--- src/rtl/perf_control_interface_pkg.sv ---
// Shared constants for the performance-counter control front end:
// register addresses, CONTROL field positions and the data word type.
package perf_control_interface_pkg;

  typedef logic [31:0] scalar_t;

  localparam int TOTAL_PERF_EVENTS = 16;
  localparam int SEL_WIDTH         = 4;

  localparam logic [1:0] PERF_REG_SELECT  = 2'd0;
  localparam logic [1:0] PERF_REG_CONTROL = 2'd1;
  localparam logic [1:0] PERF_REG_VALUE   = 2'd2;
  localparam logic [1:0] PERF_REG_STATUS  = 2'd3;

  localparam int CTRL_ENABLE_BIT = 0;
  localparam int CTRL_CLEAR_BIT  = 1;
  localparam int CTRL_IRQ_EN_BIT = 2;
  localparam int CTRL_EVENT_LSB  = 8;

endpackage

--- src/rtl/perf_control_interface_if.sv ---
// Control-register bus between the core's CR unit and the perf front end.
interface perf_control_interface_if;
  import perf_control_interface_pkg::*;

  // Strobe bus with no back-pressure: a write or read is taken in the cycle its
  // enable is high; read data arrives with cr_read_valid exactly one cycle later.
  logic       cr_write_en;
  logic       cr_read_en;
  logic [1:0] cr_addr;
  scalar_t    cr_write_data;
  scalar_t    cr_read_data;
  logic       cr_read_valid;

  modport master (
    output cr_write_en, cr_read_en, cr_addr, cr_write_data,
    input  cr_read_data, cr_read_valid
  );

  modport slave (
    input  cr_write_en, cr_read_en, cr_addr, cr_write_data,
    output cr_read_data, cr_read_valid
  );
endinterface

--- src/rtl/perf_counter_slot.sv ---
// Per-counter control state: enable, irq enable, event select, sticky
// overflow and the one-cycle clear pulse.
module perf_counter_slot
  import perf_control_interface_pkg::*;
#(
  parameter int EVENT_IDX_WIDTH = 4
) (
  input  logic                       clk,
  input  logic                       reset,
  input  logic                       ctrl_write,
  input  scalar_t                    write_data,
  input  logic                       status_clear,
  input  logic                       wrap,
  output logic                       enable,
  output logic                       irq_en,
  output logic [EVENT_IDX_WIDTH-1:0] event_sel,
  output logic                       overflow,
  output logic                       clear
);

  logic clear_req;
  assign clear_req = ctrl_write & write_data[CTRL_CLEAR_BIT];

  always_ff @(posedge clk or negedge reset) begin
    if (!reset) begin
      enable    <= 1'b0;
      irq_en    <= 1'b0;
      event_sel <= '0;
      overflow  <= 1'b0;
      clear     <= 1'b0;
    end else begin
      if (ctrl_write) begin
        enable    <= write_data[CTRL_ENABLE_BIT];
        irq_en    <= write_data[CTRL_IRQ_EN_BIT];
        event_sel <= write_data[CTRL_EVENT_LSB +: EVENT_IDX_WIDTH];
      end
      clear <= clear_req;
      // A wrap in the same cycle as any clear keeps the overflow visible.
      if (wrap) begin
        overflow <= 1'b1;
      end else if (clear_req || status_clear) begin
        overflow <= 1'b0;
      end
    end
  end

endmodule

--- src/rtl/perf_control_interface.sv ---
// Performance-counter control front end: counter select, address decode,
// registered read port and the overflow interrupt.
module perf_control_interface
  import perf_control_interface_pkg::*;
#(
  parameter int NUM_COUNTERS    = 4,
  parameter int NUM_EVENTS      = TOTAL_PERF_EVENTS,
  parameter int COUNTER_WIDTH   = 32,
  parameter int EVENT_IDX_WIDTH = $clog2(NUM_EVENTS)
) (
  input  logic                                    clk,
  input  logic                                    reset,
  perf_control_interface_if.slave                 cr,
  input  logic [NUM_COUNTERS*COUNTER_WIDTH-1:0]   counter_value,
  input  logic [NUM_COUNTERS-1:0]                 counter_wrap,
  output logic [NUM_COUNTERS-1:0]                 counter_enable,
  output logic [NUM_COUNTERS-1:0]                 counter_clear,
  output logic [NUM_COUNTERS*EVENT_IDX_WIDTH-1:0] counter_event_sel,
  output logic                                    perf_interrupt
);

  logic [SEL_WIDTH-1:0]       sel;
  logic                       wr_select;
  logic                       wr_control;
  logic                       wr_status;
  logic [NUM_COUNTERS-1:0]    irq_en_v;
  logic [NUM_COUNTERS-1:0]    overflow_v;
  logic [EVENT_IDX_WIDTH-1:0] event_a [NUM_COUNTERS];
  scalar_t                    read_next;
  scalar_t                    read_data_q;
  logic                       read_valid_q;

  assign wr_select  = cr.cr_write_en && (cr.cr_addr == PERF_REG_SELECT);
  assign wr_control = cr.cr_write_en && (cr.cr_addr == PERF_REG_CONTROL);
  assign wr_status  = cr.cr_write_en && (cr.cr_addr == PERF_REG_STATUS);

  for (genvar g = 0; g < NUM_COUNTERS; g++) begin : g_slot
    perf_counter_slot #(
      .EVENT_IDX_WIDTH(EVENT_IDX_WIDTH)
    ) u_slot (
      .clk         (clk),
      .reset       (reset),
      .ctrl_write  (wr_control && (sel == SEL_WIDTH'(g))),
      .write_data  (cr.cr_write_data),
      .status_clear(wr_status && cr.cr_write_data[g]),
      .wrap        (counter_wrap[g]),
      .enable      (counter_enable[g]),
      .irq_en      (irq_en_v[g]),
      .event_sel   (event_a[g]),
      .overflow    (overflow_v[g]),
      .clear       (counter_clear[g])
    );
    assign counter_event_sel[g*EVENT_IDX_WIDTH +: EVENT_IDX_WIDTH] = event_a[g];
  end

  // Read mux sees pre-write state, so a same-cycle write is not reflected.
  always_comb begin
    read_next = '0;
    case (cr.cr_addr)
      PERF_REG_SELECT: read_next[SEL_WIDTH-1:0] = sel;
      PERF_REG_CONTROL: begin
        for (int i = 0; i < NUM_COUNTERS; i++) begin
          if (sel == SEL_WIDTH'(i)) begin
            read_next[CTRL_ENABLE_BIT] = counter_enable[i];
            read_next[CTRL_IRQ_EN_BIT] = irq_en_v[i];
            read_next[CTRL_EVENT_LSB +: EVENT_IDX_WIDTH] = event_a[i];
          end
        end
      end
      PERF_REG_VALUE: begin
        for (int i = 0; i < NUM_COUNTERS; i++) begin
          if (sel == SEL_WIDTH'(i)) begin
            read_next[COUNTER_WIDTH-1:0] = counter_value[i*COUNTER_WIDTH +: COUNTER_WIDTH];
          end
        end
      end
      default: read_next[NUM_COUNTERS-1:0] = overflow_v;
    endcase
  end

  always_ff @(posedge clk or negedge reset) begin
    if (!reset) begin
      sel            <= '0;
      read_data_q    <= '0;
      read_valid_q   <= 1'b0;
      perf_interrupt <= 1'b0;
    end else begin
      // Out-of-range selects are dropped so sel always names a real counter.
      if (wr_select && ({1'b0, cr.cr_write_data[SEL_WIDTH-1:0]} < (SEL_WIDTH+1)'(NUM_COUNTERS))) begin
        sel <= cr.cr_write_data[SEL_WIDTH-1:0];
      end
      read_valid_q <= cr.cr_read_en;
      if (cr.cr_read_en) begin
        read_data_q <= read_next;
      end
      perf_interrupt <= |(overflow_v & irq_en_v);
    end
  end

  assign cr.cr_read_data  = read_data_q;
  assign cr.cr_read_valid = read_valid_q;

endmodule

--- src/flat_wrapper.sv ---
// flat-port wrapper written by rule: the top's interface ports become plain ports
module perf_control_interface_flat import perf_control_interface_pkg::*;
#(
  parameter int NUM_COUNTERS    = 4,
  parameter int NUM_EVENTS      = TOTAL_PERF_EVENTS,
  parameter int COUNTER_WIDTH   = 32,
  parameter int EVENT_IDX_WIDTH = $clog2(NUM_EVENTS)
)
  (clk, reset, counter_value, counter_wrap, counter_enable, counter_clear, counter_event_sel, perf_interrupt, cr_cr_write_en, cr_cr_read_en, cr_cr_addr, cr_cr_write_data, cr_cr_read_data, cr_cr_read_valid);
  perf_control_interface_if cr_i ();
  input  logic clk;
  input  logic reset;
  input  logic [NUM_COUNTERS*COUNTER_WIDTH-1:0] counter_value;
  input  logic [NUM_COUNTERS-1:0] counter_wrap;
  output logic [NUM_COUNTERS-1:0] counter_enable;
  output logic [NUM_COUNTERS-1:0] counter_clear;
  output logic [NUM_COUNTERS*EVENT_IDX_WIDTH-1:0] counter_event_sel;
  output logic perf_interrupt;
  input wire logic [$bits(cr_i.cr_write_en)-1:0] cr_cr_write_en;
  input wire logic [$bits(cr_i.cr_read_en)-1:0] cr_cr_read_en;
  input wire logic [$bits(cr_i.cr_addr)-1:0] cr_cr_addr;
  input wire logic [$bits(cr_i.cr_write_data)-1:0] cr_cr_write_data;
  output wire logic [$bits(cr_i.cr_read_data)-1:0] cr_cr_read_data;
  output wire logic [$bits(cr_i.cr_read_valid)-1:0] cr_cr_read_valid;
  assign cr_i.cr_write_en = cr_cr_write_en;
  assign cr_i.cr_read_en = cr_cr_read_en;
  assign cr_i.cr_addr = cr_cr_addr;
  assign cr_i.cr_write_data = cr_cr_write_data;
  assign cr_cr_read_data = cr_i.cr_read_data;
  assign cr_cr_read_valid = cr_i.cr_read_valid;
  perf_control_interface #(.NUM_COUNTERS(NUM_COUNTERS), .NUM_EVENTS(NUM_EVENTS), .COUNTER_WIDTH(COUNTER_WIDTH), .EVENT_IDX_WIDTH(EVENT_IDX_WIDTH)) u_core (.clk(clk), .reset(reset), .cr(cr_i), .counter_value(counter_value), .counter_wrap(counter_wrap), .counter_enable(counter_enable), .counter_clear(counter_clear), .counter_event_sel(counter_event_sel), .perf_interrupt(perf_interrupt));
endmodule
--- config.mk ---
export PLATFORM = ihp-sg13g2
export DESIGN_NAME = perf_control_interface_flat
export DESIGN_NICKNAME = d
export VERILOG_FILES = /design/src/rtl/perf_control_interface_pkg.sv /design/src/rtl/perf_control_interface_if.sv /design/src/rtl/perf_counter_slot.sv /design/src/rtl/perf_control_interface.sv /design/src/flat_wrapper.sv
export SDC_FILE = /design/constraint.sdc
export NUM_CORES = 1
export LEC_CHECK = 0
export BUFFER_PORTS_ARGS = -buffer_cell sg13g2_buf_2
export CAP_MARGIN = 25
export CORE_UTILIZATION = 45
export CTS_CLUSTER_DIAMETER = 80
export CTS_CLUSTER_SIZE = 6
export DETAILED_ROUTE_END_ITERATION = 10
export GPL_TIMING_DRIVEN = 0
export PLACE_DENSITY = 0.79
export SLEW_MARGIN = 20
export SYNTH_ARGS = -nofsm -noshare
export SYNTH_HDL_FRONTEND = slang
export SYNTH_HIERARCHICAL = 1
export SYNTH_SLANG_ARGS = --single-unit
--- constraint.sdc ---
create_clock -name clk -period 1.6 [get_ports clk]
set_input_delay 0.32 -clock clk [delete_from_list [all_inputs] [get_ports clk]]
set_output_delay 0.32 -clock clk [all_outputs]
set_load 0.005 [all_outputs]
==> impl_metrics.json, run 1 <==
{
  "tightest_slew_ns": 0.514,
  "p_sw_share_pct": 22.9,
  "outcome": "finished, violations left",
  "yosysSeqAreaShare_pct": 49.7,
  "finalCritPeriodShare_pct": 95.7,
  "r2r-start": "u_core/sel[0]",
  "layout.nets": 791,
  "timing.max_cap.violations": 0,
  "seqPwrFrac_pct": 50.7,
  "finalHoldViolCount": 0,
  "multi_input_area_sq_um": 2920,
  "cts-root-buf": "buf_4",
  "setup_viol": 0,
  "dieWidth_microns": 159,
  "wl_metal2_mm": 9.36,
  "worst-endpoint-required_ns": 1.82,
  "num_rows": 32,
  "cp_top_family": "buffers and inverters",
  "ant_nets": 0,
  "routedWlPerCell_microns": 33.2,
  "cts_tree": "done",
  "max_stage_delay_ns": 0.18,
  "grt_max_degree": 17,
  "vias": 3910,
  "startpoint": "u_core/sel[0]",
  "hold_path_startpoint": "cr_cr_read_en",
  "wl_metal3_mm": 10.3,
  "synth_seq_cells": 70,
  "dp.final_hpwl_mm": 17.3,
  "drc": 0,
  "yosysWarnings": 8,
  "synth_top_area_share_pct": 49.7,
  "crit_chain": "buf_8 -> nor3_2 -> buf_8 -> buf_8 -> and2_2 -> buf_8 -> buf_16 -> buf_8 -> buf_8 -> nor2b_2 -> buf_16 -> mux2_2",
  "hp-class": "input pin to register",
  "power_uw": 5990,
  "die_h_microns": 159,
  "ir_drop_uv": 9360,
  "rsz0062_at_grt": "no",
  "period_minus_slack_ns": 1.53,
  "final-seq-area_sq_um": 3430,
  "numCtsBuffers": 17,
  "avgViaCountPerCell": 6.22,
  "initial_utilization_pct": 46.3,
  "final_common_cell": "buf_2",
  "drv_fanout": 1,
  "p_switching_uw": 1370,
  "internal-power_uw": 4620,
  "grt_pass1_wl_mm": 30.7,
  "antenna_found_initial": 0,
  "slew_headroom_pct": 79.5,
  "ys.flop_type": "dfrbpq_1",
  "syn_inst": 357,
  "diodes": 0,
  "start_kind": "register",
  "post-route-util_pct": 64.9,
  "clk_pin_slew_worst_paths_ns": 0.03,
  "h-tree-depth": 4,
  "clk_latency_ns": 0.33,
  "fin_area_sq_um": 9690,
  "postPlaceCellArea_sq_um": 9000,
  "synthesis.nets": 527,
  "core-area_sq_um": 14900,
  "n_fill_cell": 749,
  "fin_tns_setup_ns": 0,
  "top_layer": "Metal4",
  "p_comb_share_pct": 28.1,
  "holdWs_ns": 0.0819,
  "path_max_fanout": 8,
  "path_common_cell": "buf_8",
  "end_kind": "register",
  "clock_skew_ns": 0.00306,
  "criticalPathCategory": "register to register",
  "final_cell_mix": "buf_2 (213), dfrbpq_1 (68), a22oi_1 (67)",
  "drt_iter0_drc": 260,
  "syn-cell-area_sq_um": 6910,
  "clock-sinks": 70,
  "areaGrowthSynthToFinish_pct": 40.2,
  "avgSynthCellArea_sq_um": 19.4,
  "ctsHoldBuffers": 0,
  "p_clk_share_pct": 21.1,
  "cpMaxStageDelayCell": "dfrbpq_1",
  "groute.usage.overall_pct": 10.9,
  "first_pass_iters": 4,
  "routed-wl-metal4_mm": 1.24,
  "leakagePower_uw": 0.408,
  "crit_buf_inv": 8,
  "synthTopCellsByArea": "dfrbpq_1 (50%), a22oi_1 (11%), mux2_2 (6.9%)",
  "grt-ovfl-total": 0,
  "failed_checks": "fanout limit",
  "gp_congestion": 0.621,
  "dieArea_sq_um": 25300,
  "yosysTopAreaCell": "dfrbpq_1",
  "max_freq_mhz": 653,
  "p_per_area_nw_per_um2": 619,
  "finalWirelength_mm": 20.9,
  "drv_slew": 0,
  "port_buffers": 203,
  "grt_pass1_vias": 4079,
  "tap_cells": 0,
  "pin_count": 228,
  "drive_above_1_share_pct": 47.1,
  "synth.distinct_cells": 28,
  "arrival_ns": 1.75,
  "cts_buffer_depth": 2
}
-- path summary, 6_finish.rpt --
kind / slack [ns] / to / depth (start not counted)
worst max-delay path: 0.07 / u_core/g_slot[2].u_slot/event_sel[3] / 12
worst min-delay path: 0.08 / u_core/cr.cr_read_valid / 1
min in group asynchronous: 0.37 / u_core/cr.cr_read_data[26] / 2
worst max register to register: 0.07 / u_core/g_slot[2].u_slot/event_sel[3] / 12
max in group asynchronous: 0.65 / u_core/cr.cr_read_data[27] / 4
worst min register to register: 0.31 / u_core/cr.cr_read_data[3] / 2
-- per-stage QoR --
| step | setup slack [ns] | std cells |
|---|---|---|
| floorplan | 0.245 | 357 |
| global placement | -0.0352 | 560 |
| detailed placement | -0.618 | 594 |
| CTS | 0.00755 | 628 |
| global route | 0.00754 | 629 |
| finish | 0.0686 | 629 |
-- registers in the layout, summed over array words and instances, names as in the netlist --
signal	flops
u_core/sel	4
u_core/perf_interrupt	1
u_core/cr.cr_read_data	32
u_core/g_slot.u_slot/overflow	4
u_core/g_slot.u_slot/irq_en	4
u_core/g_slot.u_slot/clear	4
u_core/g_slot.u_slot/event_sel	16
u_core/cr.cr_read_valid	1
u_core/g_slot.u_slot/enable	4
-- metal layers --
| metal | vias to the layer above | GRT usage (%) |
|---|---|---|
| Metal5 | - | 0 |
| Metal2 | 1821 | 25.0 |
| Metal4 | 0 | 0.410 |
| Metal3 | 166 | 19.0 |
| Metal1 | 1923 | - |
-- area by class of cell --
cell class,count,area share (%)
Sequential cell,70,35.4
Multi-Input combinational cell,250,30.1
Timing Repair Buffer,245,23.8
Buffer,28,5.56
Clock buffer,17,4.05
Clock inverter,10,0.562
Inverter,9,0.506
-- cells by family (layout without fill, tap and decap cells) --
| group | Yosys count | count (layout) | share of synthesized area, % |
|---|---|---|---|
| mux | 37 | 37 | 10.4 |
| buf+inv | 37 | 309 | 8.51 |
| flops | 70 | 70 | 49.7 |
| simple gates | 63 | 63 | 8.41 |
| compound gates | 150 | 150 | 23.1 |
-- synth_stat cells, drive strengths merged, types with 5 or more instances --
cell / instances
nand2: 15
nand2b: 6
dfrbpq: 70
nor2b: 16
a21o: 27
and2: 12
a22oi: 67
a21oi: 37
buf: 28
mux2: 37
nor2: 5
inv: 9
o21ai: 16
-- power groups by stage --
stage	sequential (uW)	clock (uW)	combinational, uW
6_report	3040	1270	1690
2_1_floorplan	3020	0	884
5_1_grt	3070	1370	1820
3_5_place_dp	3060	0	1560
4_1_cts	3040	1280	1630
3_3_place_gp	3050	0	1460
-- timing repair --
item | 4_1_cts | 5_1_grt
setup buffers | 7 | 1
endpoints found under the setup margin | 61 | 49
pin swaps | 4 | 3
gates resized for setup | 23 | 15
(Power assumes the default switching activity.)
==> inputs of run 2 (changes only) <==
- ABC_AREA: default -> 1
- PLACE_DENSITY: 0.79 -> 0.77
==> run 2 against run 1 <==
- the run still ends with fanout limit unresolved
- synthesized cell count rose by 51%
- die area rose by 6.8%
- final cell count grew 30%
- routed wire length rose by 9.8%
==> impl_metrics.json, run 2 <==
{
  "synthTopCellsByArea": "dfrbpq_1 (46%), nor2b_1 (14%), nand2_1 (9.7%)",
  "start_kind": "register",
  "layout.nets": 982,
  "max_freq_mhz": 664,
  "end_kind": "register",
  "grt_pass1_vias": 4625,
  "synth_top_area_share_pct": 45.6,
  "finalHoldViolCount": 0,
  "crit_chain": "nor2_2 -> buf_4 -> buf_8 -> nand3_1 -> buf_4 -> buf_4 -> buf_2 -> buf_4 -> nor2_2 -> buf_16 -> buf_8 -> nand2_1 -> o21ai_1",
  "cts_buffer_depth": 2,
  "drive_above_1_share_pct": 32.3,
  "antenna_found_initial": 0,
  "timing.max_cap.violations": 0,
  "period_minus_slack_ns": 1.51,
  "port_buffers": 203,
  "initial_utilization_pct": 46.9,
  "first_pass_iters": 5,
  "criticalPathCategory": "register to register",
  "dieArea_sq_um": 27000,
  "drv_slew": 0,
  "areaGrowthSynthToFinish_pct": 36.9,
  "ys.flop_type": "dfrbpq_1",
  "clock_skew_ns": 0.00311,
  "cts_tree": "done",
  "ctsHoldBuffers": 0,
  "avgViaCountPerCell": 5.64,
  "clk_pin_slew_worst_paths_ns": 0.03,
  "vias": 4622,
  "drv_fanout": 1,
  "cpMaxStageDelayCell": "dfrbpq_2",
  "dp.final_hpwl_mm": 19.0,
  "routedWlPerCell_microns": 28.0,
  "hp-class": "input pin to register",
  "grt_pass1_wl_mm": 33.7,
  "finalWirelength_mm": 22.9,
  "cp_top_family": "buffers and inverters",
  "worst-endpoint-required_ns": 1.80,
  "fin_tns_setup_ns": 0,
  "diodes": 0,
  "synthesis.nets": 709,
  "tap_cells": 0,
  "largest_reg_flops": 32,
  "synth_seq_cells": 70,
  "path_max_fanout": 8,
  "multi_input_area_sq_um": 3340,
  "setup_viol": 0,
  "finalCritPeriodShare_pct": 94.1,
  "slew_headroom_pct": 88.6,
  "grt_max_degree": 17,
  "leakagePower_uw": 0.426,
  "clock-sinks": 70,
  "synth.distinct_cells": 22,
  "outcome": "finished, violations left",
  "numCtsBuffers": 17,
  "yosysTopAreaCell": "dfrbpq_1",
  "gp_congestion": 0.587,
  "final-seq-area_sq_um": 3430,
  "holdWs_ns": 0.0934,
  "h-tree-depth": 4,
  "rsz0062_at_grt": "no",
  "pin_count": 228,
  "arrival_ns": 1.70,
  "p_per_area_nw_per_um2": 548,
  "drc": 0,
  "grt-ovfl-total": 0,
  "synth_common_cells": "nor2b_1 (118), nand2_1 (101), dfrbpq_1 (70)",
  "max_stage_delay_ns": 0.19,
  "path_common_cell": "buf_4",
  "core-area_sq_um": 16000,
  "dieWidth_microns": 164,
  "clk_latency_ns": 0.33,
  "die_h_microns": 164,
  "avgSynthCellArea_sq_um": 13.9,
  "failed_checks": "fanout limit",
  "drt_iter0_drc": 287,
  "crit_buf_inv": 8,
  "n_fill_cell": 860,
  "final_cell_mix": "buf_2 (217), nor2b_1 (118), nand2_1 (101)",
  "syn-cell-area_sq_um": 7520,
  "groute.usage.overall_pct": 11.4,
  "final_cells": 820,
  "ir_drop_uv": 14500,
  "tightest_slew_ns": 0.287,
  "dp_cells": 783,
  "ant_nets": 0,
  "cts-root-buf": "buf_4",
  "syn_inst": 539,
  "final_common_cell": "buf_2",
  "synth.most_common_cell": "nor2b_1",
  "yosysWarnings": 8,
  "num_rows": 33,
  "yosysSeqAreaShare_pct": 45.6
}
==> run 2: cell count changes in the layout (fill, tap and decap cells not counted), sizes merged, moves of 25 or more <==
| cell | previous run | this run |
|---|---|---|
| o21ai | 16 | 58 |
| a21o | 27 | 0 |
| a21oi | 37 | 12 |
| nor2b | 16 | 118 |
| a22oi | 67 | 4 |
| nand2 | 15 | 102 |
| nor2 | 5 | 36 |
| inv | 19 | 70 |
| mux2 | 37 | 0 |
==> run 2: worst paths after layout <==
path | from | endpoint | slack (ns) | depth (start not counted)
worst min register to register | u_core/sel[3] | u_core/sel[3] | 0.29 | 1
worst min-delay path | cr_cr_read_en | u_core/cr.cr_read_valid | 0.09 | 1
min in group asynchronous | reset | u_core/sel[0] | 0.33 | 2
worst max register to register | u_core/sel[3] | u_core/g_slot[1].u_slot/enable | 0.09 | 13
max in group asynchronous | reset | u_core/cr.cr_read_data[1] | 0.58 | 4
worst max-delay path | u_core/sel[3] | u_core/g_slot[1].u_slot/enable | 0.09 | 13
==> run 2: area by class of cell <==
cell class	instances	area share (%)
Inverter	60	3.26
Buffer	28	4.23
Timing Repair Buffer	254	22.4
Sequential cell	70	33.3
Multi-Input combinational cell	381	32.5
Clock inverter	10	0.529
Clock buffer	17	3.81
==> run 2: per-stage QoR <==
stage          setup slack [ns]  instance area (sq um)  util (%)  power [uW]
3_5_place_dp             -0.610                   9660      60.2        4350
6_report                 0.0936                  10300      64.2        5640
2_1_floorplan             0.398                   7520         -        3660
3_3_place_gp             0.0701                   9360      58.3        4240
4_1_cts                 0.00636                  10200      63.6        5640
5_1_grt                 0.00349                  10300      64.2        5920
==> run 2: repair_timing <==
item	in CTS	in global routing
setup endpoints to repair	51	45
resized for setup	18	15
setup buffers	5	5
pin swaps	4	3
==> run 2: cell families (layout without fill, tap and decap cells) <==
kind of cell           Yosys count  count (layout)  synth area share (%)
and+or+nand+nor                303             303                  34.3
buffers and inverters           88             369                  10.3
AOI/OAI and AO/OA               78              78                  9.80
DFF                             70              70                  45.6
==> run 2: per-layer routing <==
metal | GRT usage, % | part of all wire (%) | vias up | wire length, microns
Metal1 | - | - | 2348 | -
Metal2 | 26.9 | 48 | 2110 | 10900
Metal3 | 19.4 | 48 | 158 | 11000
Metal4 | 0.220 | 4.4 | 6 | 1010
Metal5 | 0 | 0.052 | - | 12
==> run 2: power by group <==
group,internal (uW),switching (uW)
logic,674,713
registers,2830,170
clock network,770,486
total,4270,1370
==> inputs of run 3 (changes only) <==
- PLACE_DENSITY: 0.77 -> 0.76
==> run 3 against run 2 <==
- the run still ends with fanout limit unresolved
- via count decreased by 1.4%
- global-route usage decreased by 0.071 points
- cell area hardly changed
- sequential power about the same
- combinational power about the same
- non-clock buffer count decreased by 2
- register-to-register slack is essentially flat
- total power rose by 0.51%
- first-iteration DRC count grew 3.8%
- largest cell class unchanged
==> impl_metrics.json, run 3 (synthesis results as in run 2) <==
{
  "criticalPathCategory": "register to register",
  "routed-wl-metal4_microns": 737,
  "setup_viol": 0,
  "start_kind": "register",
  "timing.max_cap.violations": 0,
  "dieWidth_microns": 164,
  "num_rows": 33,
  "fin_area_sq_um": 10300,
  "first_pass_iters": 4,
  "p_comb_share_pct": 24.6,
  "final_common_cell": "buf_2",
  "rsz0062_at_grt": "no",
  "groute.usage.overall_pct": 11.4,
  "max_stage_delay_ns": 0.19,
  "seqPwrFrac_pct": 52.8,
  "dp_worst_setup_slack_ns": -0.708,
  "end_kind": "register",
  "cts_buffer_depth": 2,
  "max_freq_mhz": 665,
  "h-tree-depth": 4,
  "areaGrowthSynthToFinish_pct": 37.0,
  "cts-root-buf": "buf_4",
  "layout.nets": 980,
  "routedWlPerCell_microns": 28.1,
  "outcome": "finished, violations left",
  "n_fill_cell": 883,
  "largest_reg_flops": 32,
  "clk_pin_slew_worst_paths_ns": 0.03,
  "crit_chain": "nor2_2 -> buf_4 -> buf_4 -> nand3_1 -> buf_4 -> buf_2 -> buf_4 -> nor2_2 -> buf_1 -> nand2_1 -> nand2_1 -> nand2_1",
  "ant_nets": 0,
  "slew_headroom_pct": 89.1,
  "cpMaxStageDelayCell": "dfrbpq_2",
  "power_uw": 5670,
  "failed_checks": "fanout limit",
  "p_per_area_nw_per_um2": 550,
  "grt-ovfl-total": 0,
  "finalCritPeriodShare_pct": 94.0,
  "leakagePower_uw": 0.427,
  "clk_latency_ns": 0.34,
  "cts_tree": "done",
  "wl_metal2_mm": 11.4,
  "final_cell_mix": "buf_2 (212), nor2b_1 (118), nand2_1 (100)",
  "path_common_cell": "buf_4",
  "diodes": 0,
  "vias": 4557,
  "dieArea_sq_um": 27000,
  "finalHoldViolCount": 0,
  "crit_buf_inv": 6,
  "p_switching_uw": 1390,
  "avgViaCountPerCell": 5.57,
  "path_max_fanout": 8,
  "gp_congestion": 0.588,
  "dp.final_hpwl_mm": 18.9,
  "grt_pass1_wl_mm": 33.4,
  "tap_cells": 0,
  "cp_top_family": "buffers and inverters",
  "drt_iter0_drc": 298,
  "p_clk_share_pct": 22.5,
  "pin_count": 228,
  "drc": 0,
  "drive_above_1_share_pct": 32.3,
  "core-area_sq_um": 16000,
  "arrival_ns": 1.72,
  "port_buffers": 203,
  "clock_skew_ns": 0.00470,
  "initial_utilization_pct": 46.9,
  "wl_metal3_mm": 10.8,
  "die_h_microns": 164,
  "internal-power_uw": 4280,
  "p_sw_share_pct": 24.5,
  "drv_fanout": 1,
  "grt_pass1_vias": 4654,
  "top_layer": "Metal4",
  "ir_drop_uv": 12100,
  "worst-r2r-setup-slack_ns": 0.1,
  "antenna_found_initial": 0,
  "postPlaceCellArea_sq_um": 9660,
  "drv_slew": 0,
  "finalWorstSetupSlack_ns": 0.0968,
  "grt_max_degree": 17,
  "clock-sinks": 70,
  "period_minus_slack_ns": 1.50,
  "worst-endpoint-required_ns": 1.82,
  "tightest_slew_ns": 0.274,
  "hp-class": "input pin to register",
  "fin_tns_setup_ns": 0,
  "numCtsBuffers": 17,
  "finalWirelength_mm": 23.0
}
==> run 3: cell count changes in the layout (fill, tap and decap cells not counted), sizes merged <==
cell	change
buf	-2
==> run 3: final cells by class <==
cell class / count / area, sq um / share of cell area, %
inverters: 60 / 336 / 3.26
flip-flops and latches: 70 / 3430 / 33.3
clock buffers: 17 / 392 / 3.80
multi-input cells: 381 / 3340 / 32.4
repair buffers: 253 / 2360 / 22.9
plain buffers: 27 / 390 / 3.79
clock inverters: 10 / 54.4 / 0.528
==> run 3: what timing repair did <==
| action | in CTS | in global routing |
|---|---|---|
| setup buffers | 7 | 2 |
| endpoints found under the setup margin | 50 | 26 |
| resized for setup | 24 | 11 |
| hold buffers | 0 | 0 |
| pin swaps | 4 | 4 |
==> run 3: through the flow <==
step | hold slack [ns] | utilization [%] | std cells
after global placement | 0.277 | 58.3 | 742
after CTS | 0.0798 | 63.8 | 817
after floorplan | 0.276 | - | 539
after global routing | 0.0619 | 64.2 | 818
after detailed placement | 0.280 | 60.2 | 783
final | 0.0876 | 64.2 | 818
==> run 3: power groups by stage <==
stage	Combinational [uW]	Clock [uW]	Sequential, uW
detailed placement	1340	0	3010
global placement	1240	0	3010
CTS	1390	1290	2990
global route	1540	1360	3020
finish	1400	1280	2990
floorplan	680	0	2980
==> run 3: worst paths after layout <==
check,start,cells past startpoint,end
min,cr_cr_read_en,1,u_core/cr.cr_read_valid
max in group asynchronous,reset,4,u_core/cr.cr_read_data[27]
max,u_core/sel[3],12,u_core/g_slot[2].u_slot/overflow
min reg2reg,u_core/sel[2],1,u_core/sel[2]
max reg2reg,u_core/sel[3],12,u_core/g_slot[2].u_slot/overflow
min in group asynchronous,reset,2,u_core/cr.cr_read_data[6]
==> run 3: routing by layer <==
metal	global-route usage (%)	up-vias
Metal3	19.0	134
Metal4	0	0
Metal5	0	-
Metal1	-	2349
Metal2	27.3	2074
